--- src/rtl/reg_file_ab_latch.sv ---
`default_nettype none
// ============================================================================
// Module   : reg_file_ab_latch
// Brief    : Register file with A/B operand latches, debug read port and a
//            saturating write counter. Optional macro REGFILE_WR_BYPASS_EN
//            forwards same-cycle write data into A/B.
// Revision : 1.0 - initial release
// ============================================================================
module reg_file_ab_latch #(
   parameter int                 DATA_W  = 32,
   parameter int                 ADDR_W  = 5,
   parameter logic [DATA_W-1:0]  SP_INIT = 32'h0000_3FFC,
   parameter int                 CNT_W   = 16
) (
   input  logic              i_clk,
   input  logic              i_rst_n,
   input  logic              i_reg_write,
   input  logic [ADDR_W-1:0] i_write_reg,
   input  logic [DATA_W-1:0] i_write_data,
   input  logic [ADDR_W-1:0] i_read_reg1,
   input  logic [ADDR_W-1:0] i_read_reg2,
   input  logic              i_latch_ab,
   output logic [DATA_W-1:0] o_a,
   output logic [DATA_W-1:0] o_b,
   input  logic [ADDR_W-1:0] i_dbg_addr,
   output logic [DATA_W-1:0] o_dbg_data,
   output logic [CNT_W-1:0]  o_write_count
);

   localparam int              c_DEPTH  = 2**ADDR_W;
   localparam logic [ADDR_W-1:0] c_SP_IDX = ADDR_W'(29);

   logic [DATA_W-1:0] r_mem [c_DEPTH];
   logic [DATA_W-1:0] r_a;
   logic [DATA_W-1:0] r_b;
   logic [CNT_W-1:0]  r_cnt;

   logic              w_wr_en;
   logic [DATA_W-1:0] w_rd1;
   logic [DATA_W-1:0] w_rd2;

   assign w_wr_en = i_reg_write && (i_write_reg != '0);

   always_comb begin
      w_rd1 = (i_read_reg1 == '0) ? '0 : r_mem[i_read_reg1];
      w_rd2 = (i_read_reg2 == '0) ? '0 : r_mem[i_read_reg2];
`ifdef REGFILE_WR_BYPASS_EN
      // w_wr_en already excludes index 0, so $0 can never be forwarded
      if (w_wr_en && (i_write_reg == i_read_reg1)) w_rd1 = i_write_data;
      if (w_wr_en && (i_write_reg == i_read_reg2)) w_rd2 = i_write_data;
`endif
   end

   always_ff @(posedge i_clk or negedge i_rst_n) begin
      if (!i_rst_n) begin
         for (int i = 0; i < c_DEPTH; i++)
            r_mem[i] <= (ADDR_W'(i) == c_SP_IDX) ? SP_INIT : '0;
      end else if (w_wr_en) begin
         r_mem[i_write_reg] <= i_write_data;
      end
   end

   always_ff @(posedge i_clk or negedge i_rst_n) begin
      if (!i_rst_n) begin
         r_a <= '0;
         r_b <= '0;
      end else if (i_latch_ab) begin
         r_a <= w_rd1;
         r_b <= w_rd2;
      end
   end

   always_ff @(posedge i_clk or negedge i_rst_n) begin
      if (!i_rst_n) begin
         r_cnt <= '0;
      end else if (w_wr_en && (r_cnt != '1)) begin
         r_cnt <= r_cnt + 1'b1;
      end
   end

   assign o_a           = r_a;
   assign o_b           = r_b;
   assign o_dbg_data    = (i_dbg_addr == '0) ? '0 : r_mem[i_dbg_addr];
   assign o_write_count = r_cnt;

endmodule
`default_nettype wire

--- config.mk ---
export PLATFORM = asap7
export DESIGN_NAME = reg_file_ab_latch
export DESIGN_NICKNAME = d
export VERILOG_FILES = /design/src/rtl/reg_file_ab_latch.sv
export SDC_FILE = /design/constraint.sdc
export NUM_CORES = 2
export LEC_CHECK = 0
export ABC_AREA = 1
export ABC_CLOCK_PERIOD_IN_PS = 570
export BUFFER_PORTS_ARGS = -buffer_cell BUFx4_ASAP7_75t_R
export CORE_UTILIZATION = 30
export CORNER = BC
export CTS_BUF_LIST = BUFx16f_ASAP7_75t_R
export DETAILED_ROUTE_END_ITERATION = 10
export GPL_ROUTABILITY_DRIVEN = 0
export RECOVER_POWER = 50
export SYNTH_ARGS = -nofsm -noshare
export SYNTH_HDL_FRONTEND = slang
export SYNTH_SLANG_ARGS = --single-unit
export TNS_END_PERCENT = 50
--- constraint.sdc ---
# times in ps, capacitances in fF
create_clock -name i_clk -period 570 [get_ports i_clk]
set_clock_uncertainty 20 [all_clocks]
set_input_delay 114 -clock i_clk [delete_from_list [all_inputs] [get_ports i_clk]]
set_output_delay 114 -clock i_clk [all_outputs]
set_load 0.5 [all_outputs]
# After elaboration in Yosys (flattened, before gate mapping)
# Cells that the tools add are included.
# word_totals
register_bits,1104
out_inout_bits,112
word_cells,68
# classes
addsub,1
magnitude_cmp,5
eq_ne,1
muxes,15
bitwise_logic,4
n_reduce_logical,7
# op_table
op,n
bitwise mux 1024 bit,1
binary-select mux 32 bit (select 5 bit),3
two-way mux 32 bit,10
demux 32 bit (select 5 bit),1
">= comparator 6 bit, second input constant",4
inverter 5 -> 6 bit,4
"adder 16 x 1 -> 16 bit, second input constant",1
"!= test 16 bit, second input constant",1
zero test 5 bit,3
"< comparator 6 x 1 -> 1 bit, second input constant",1
nonzero test 5 bit,1
logical AND 1 bit,3

# Depth between registers and ports, before layout
# depth
ltp_word,6
mapped_depth,11
ltp_nobuf,9

# Worst setup path after synthesis
# No wires, ideal clock.
# synth_timing
kind,input -> output
startpoint,input port i_dbg_addr[0]
endpoint,output port o_dbg_data[29]
arrival_ps,246.7
slack_ps,189.3
stages,10
n_path_buf,4
path_cell_list,BUFx3 -> INVx2 -> BUFx6f -> BUFx3 -> BUFx3 -> OA21x2 -> OAI21x1 -> AOI21x1 -> NOR2x1 -> OAI21x1
# synth_via
elab_chain_len,5
elab_cells_between_ends,6
classes_between,mux: 4; bitwise: 1; reduce/logical: 1
# synth_rtl
element,line,text
"start, declared",25,"input logic [ADDR_W-1:0] i_dbg_addr,"
inverter 5 -> 6 bit (implied by the code),83,assign o_dbg_data = (i_dbg_addr == '0) ? '0 : r_mem[i_dbg_addr];
binary-select mux 32 bit (select 5 bit),83,
two-way mux 32 bit (implied by the code) (2 in a row),83,
two-way mux 32 bit (*),83,
"end, declared",26,"output logic [DATA_W-1:0] o_dbg_data,"
# Mark *: on every way between the ends. The rest lies on a longest branch, timed or not. The select of a mux whose other input is x is not followed.

# Worst setup path after layout
# layout_timing
startpoint,input port i_dbg_addr[0]
endpoint,output port o_dbg_data[0]
# The elaborated chain is that of the path after synthesis.

==> impl_summary.log <==
INFO  metric number_of_buffers_added_for_setup_after_cts = 0
INFO  metric worst_slew_pin_slew = 400.6 ps
INFO  metric synth.ff_latch_count = 1072
INFO  metric synth_sequential_area_ratio = 34.06%
INFO  metric globalRouteTotalUtil = 11.80%
INFO  metric clk_path_buf_depth = 4
INFO  metric cp-endpoint = o_dbg_data[0]
INFO  metric vertical_extent_of_the_die = roughly 65 um
INFO  metric average_routed_wire_per_standard_cell = 4.020 um
INFO  metric ys_async_sr_fraction = 100.0%
INFO  metric fmaxAchievable = 1869 MHz
INFO  metric io-pin-count = 168
INFO  metric cellPowerDensity = 7528 nW/um2
INFO  metric postSynthAreaPerCell = 0.1290 um2
INFO  metric count_of_warnings_emitted_by_yosys = 1
INFO  metric portBuffers = 167
INFO  metric power.leakage = 610.6 nW
INFO  metric place.detailed.hpwl = 27060 um
INFO  metric worstSetupStartpointType = input port
INFO  metric finalHoldViolations = 0
INFO  metric final_max_slew_viol_count = 292
INFO  metric worstPathArrival = 401 ps
INFO  metric synthesis.area = 1193 um2
INFO  metric outcome = finished with violations
INFO  metric netlist_instances = 9253
INFO  metric crit_path_start = i_dbg_addr[0]
INFO  metric drt_first_iter_violations = 2228
INFO  metric place_ws = a little under 60 ps
INFO  metric cts_buffers = 70
INFO  metric h-tree-depth = 3
INFO  metric worst_skew_pair.late_latency = 94 ps
INFO  metric worst-setup-path-type = input port to output port
INFO  metric cts.sink_count = about 1100
INFO  metric route.detailed.vias_per_inst = 9.115
INFO  metric nFillCells = 18841
INFO  metric crit_path_top_delay_cell = BUFx6f_ASAP7_75t_R
INFO  metric path_depth = 10
INFO  metric rrSetupSlack = 290 ps
INFO  metric worstReg2RegEnd = o_write_count[15]$_DFFE_PN0P_
INFO  metric postLayoutCellArea = between 1000 and 1500 um2
INFO  metric use_m3 = 23.62%
INFO  metric timing.critical_path.to_type = output port
INFO  metric vdd_ir_drop_max = 3.840 mV
INFO  metric synthDistinctLibCells = 36
INFO  metric overflow = 0
INFO  metric dieArea = roughly 4200 um2
INFO  metric dominantRegCellSynth = DFFASRHQNx1_ASAP7_75t_R
INFO  metric placed_cell_area = 1244 um2
INFO  metric tritoncts = built
INFO  metric num_vias = approximately 98000
INFO  metric worst_path_most_repeated_cell = AO21x1_ASAP7_75t_R
INFO  metric drt_pre_antenna_iters = 5
INFO  metric resized_gates_after_cts = 0
INFO  metric critical_path.cell_chain = BUFx10 > INVx6 > BUFx6f > BUFx3 > AO21x1 > AO21x1 > AO21x1 > AO21x1 > OAI21x1 > BUFx4
INFO  metric maximum_number_of_pins_on_one_net_before_global_route_repair = 153
INFO  metric critical_path.top_delay_family = buffers and inverters
INFO  metric fin_hold_ws = 21.58 ps
INFO  metric clkSlewWorstSetupHoldPaths = 18 ps
INFO  metric grt.m4_usage = 4.444%
INFO  metric violations_in_the_final_reports = capacitance limit, slew limit
INFO  metric cts-root-buf = BUFx16f_ASAP7_75t_R
INFO  metric drive_gt1_share = 15.88%
INFO  metric ant_nets = 0
INFO  metric worstPathRequired = 436 ps
INFO  metric synth_comb_area_leader = compound AO/OA/AOI/OAI gates
INFO  metric post_synthesis_compound_gate_area_fraction = 39.88%
INFO  metric synth-simple-area-share = between 15 and 20%
INFO  metric post-route-worst-setup-slack = 34.88 ps
INFO  metric crit_path_max_fanout = 53
INFO  metric finish.net_count = 10068
INFO  metric setup_viol = 0
INFO  metric final.setup.tns = 0 ps
INFO  metric mostFrequentLayoutCell = NAND2x1_ASAP7_75t_R
INFO  metric grt_pass1_vias = between 70000 and 80000
INFO  metric max-cap-violations = 1
INFO  metric rows = between 200 and 250
INFO  metric fin_crit_sh = 93.88%
INFO  metric timing.slew.headroom = -25.18%
INFO  metric worstHoldPathType = flip-flop to flip-flop
INFO  metric antennaDiodeCount = 0
INFO  metric timing.final.crit_period = 535.1 ps
INFO  metric critical_path.n_buffers_inverters = 5
INFO  metric grt.m2_usage = 27.79%
INFO  metric crit-reg2reg-launch = o_write_count[1]$_DFFE_PN0P_
INFO  metric drc = 0
INFO  metric timing.hold.worst.start = o_write_count[10]$_DFFE_PN0P_
INFO  metric drt-total-wl = 43250 um
INFO  metric grt-busiest-layer = M2
INFO  metric post_synth_xor_area_fraction = 0.1625%
INFO  metric final_cell_count_no_fill = ~11000
INFO  metric worstRegToRegCells = 9
INFO  metric die_width = between 60 and 70 um
INFO  metric max_stage_delay = roughly 32 ps
INFO  metric core_region_area = 3964 um2
INFO  metric yosys.area_share.adder = 0%
INFO  metric place_inst = 10638
INFO  metric initial_utilization = 30.10%
INFO  metric rsz_0062_raised_after_global_routing = no
INFO  metric grt_pass1_wl = 59030 um
INFO  metric flow.area_growth_from_synthesis = 6.335%
INFO  metric most-common-layout-cells = NAND2x1_ASAP7_75t_R (1236), AO21x1_ASAP7_75t_R (1226), DFFASRHQNx1_ASAP7_75t_R (1072), TIEHIx1_ASAP7_75t_R (1072), AOI21x1_ASAP7_75t_R (1030)
per-stage QoR:
step	utilization, %	total power [mW]
detailed placement	31.39	7.221
CTS	32.04	9.490
finish	32.00	9.551
floorplan	-	6.600
global placement	31.38	7.209
global route	32.00	9.789
worst register-to-register path: stages, from the launching register on:
cell	delay (ps)
DFFASRHQNx1_ASAP7_75t_R	50
NOR2x1_ASAP7_75t_R	16
NAND2x1_ASAP7_75t_R	22
NOR2x1_ASAP7_75t_R	22
AND2x4_ASAP7_75t_R	21
AOI21x1_ASAP7_75t_R	27
BUFx2_ASAP7_75t_R	44
INVx2_ASAP7_75t_R	27
NAND2x1_ASAP7_75t_R	16
OAI21x1_ASAP7_75t_R	9
state kept, by name, indices dropped and copies added, names as in the netlist:
signal / count
o_write_count: 16
r_mem: 992
o_b: 32
o_a: 32
synthesized netlist by cell type, types with 19 or more instances:
cell type / n / share of area (%)
AO22x1_ASAP7_75t_R: 45 / 0.49
OAI22x1_ASAP7_75t_R: 147 / 1.8
BUFx5_ASAP7_75t_R: 20 / 0.20
AND2x2_ASAP7_75t_R: 78 / 0.57
INVx1_ASAP7_75t_R: 495 / 1.8
NOR2x1_ASAP7_75t_R: 854 / 6.3
NAND3x1_ASAP7_75t_R: 46 / 0.62
BUFx3_ASAP7_75t_R: 269 / 2.0
NAND2x1_ASAP7_75t_R: 1225 / 9.0
AND3x1_ASAP7_75t_R: 100 / 0.73
NOR3x1_ASAP7_75t_R: 20 / 0.27
AOI22x1_ASAP7_75t_R: 19 / 0.23
OA21x2_ASAP7_75t_R: 857 / 7.3
BUFx4_ASAP7_75t_R: 20 / 0.17
NAND2x2_ASAP7_75t_R: 31 / 0.38
BUFx2_ASAP7_75t_R: 529 / 3.2
BUFx6f_ASAP7_75t_R: 34 / 0.42
AOI211x1_ASAP7_75t_R: 65 / 0.95
DFFASRHQNx1_ASAP7_75t_R: 1072 / 34
AOI21x1_ASAP7_75t_R: 1030 / 10
AO21x1_ASAP7_75t_R: 1226 / 9.0
OAI21x1_ASAP7_75t_R: 1023 / 10
power breakdown:
group,internal (mW),switching (mW)
clock,1.17,1.15
sequential,3.21,0.787
combinational,1.49,1.75
worst min-delay path by stage:
stage	to	slack (ps)	depth (start not counted)
5_1_grt	o_write_count[10]$_DFFE_PN0P_	23	1
3_5_place_dp	o_write_count[10]$_DFFE_PN0P_	21	1
3_3_place_gp	o_write_count[10]$_DFFE_PN0P_	22	1
6_report	o_write_count[10]$_DFFE_PN0P_	22	1
4_1_cts	r_mem[195]$_DFFE_PN0P_	3	2
2_1_floorplan	o_write_count[10]$_DFFE_PN0P_	20	1
final cells by class:
class                      instances  area [um2]  share of cell area (%)
timing repair buffer             499       54.66                   4.308
inverter                         508       23.31                   1.837
multi-input combinational       6789       691.1                   54.47
clock buffer                      71       22.77                   1.795
clock inverter                    46       3.208                  0.2528
tie                             1072       46.89                   3.696
tap                              701       20.44                   1.611
sequential                      1072       406.4                   32.03
timing repair:
| item | CTS | global route |
|---|---|---|
| hold buffers | 1 | 0 |
| hold endpoints to repair | 8 | 0 |
| setup endpoints to repair | 0 | 0 |
layer usage:
layer | up-vias | routed length (um)
M2 | 57310 | 14800
M6 | 0 | 35
M5 | 13 | 1051
M3 | 8471 | 20640
M4 | 540 | 6726
M7 | - | 0
M1 | 31722 | -
cells by family (layout without fill, tap and decap cells):
kind of cell | count (synthesis) | in the layout
AOI/OAI and AO/OA | 4413 | 4413
and+or+nand+nor | 2364 | 2364
buffers and inverters | 1391 | 1124
DFF | 1072 | 1072
xor gates and xnor gates | 12 | 12
other | 1 | 1072
No activity file was read; power rests on OpenSTA's default activity.
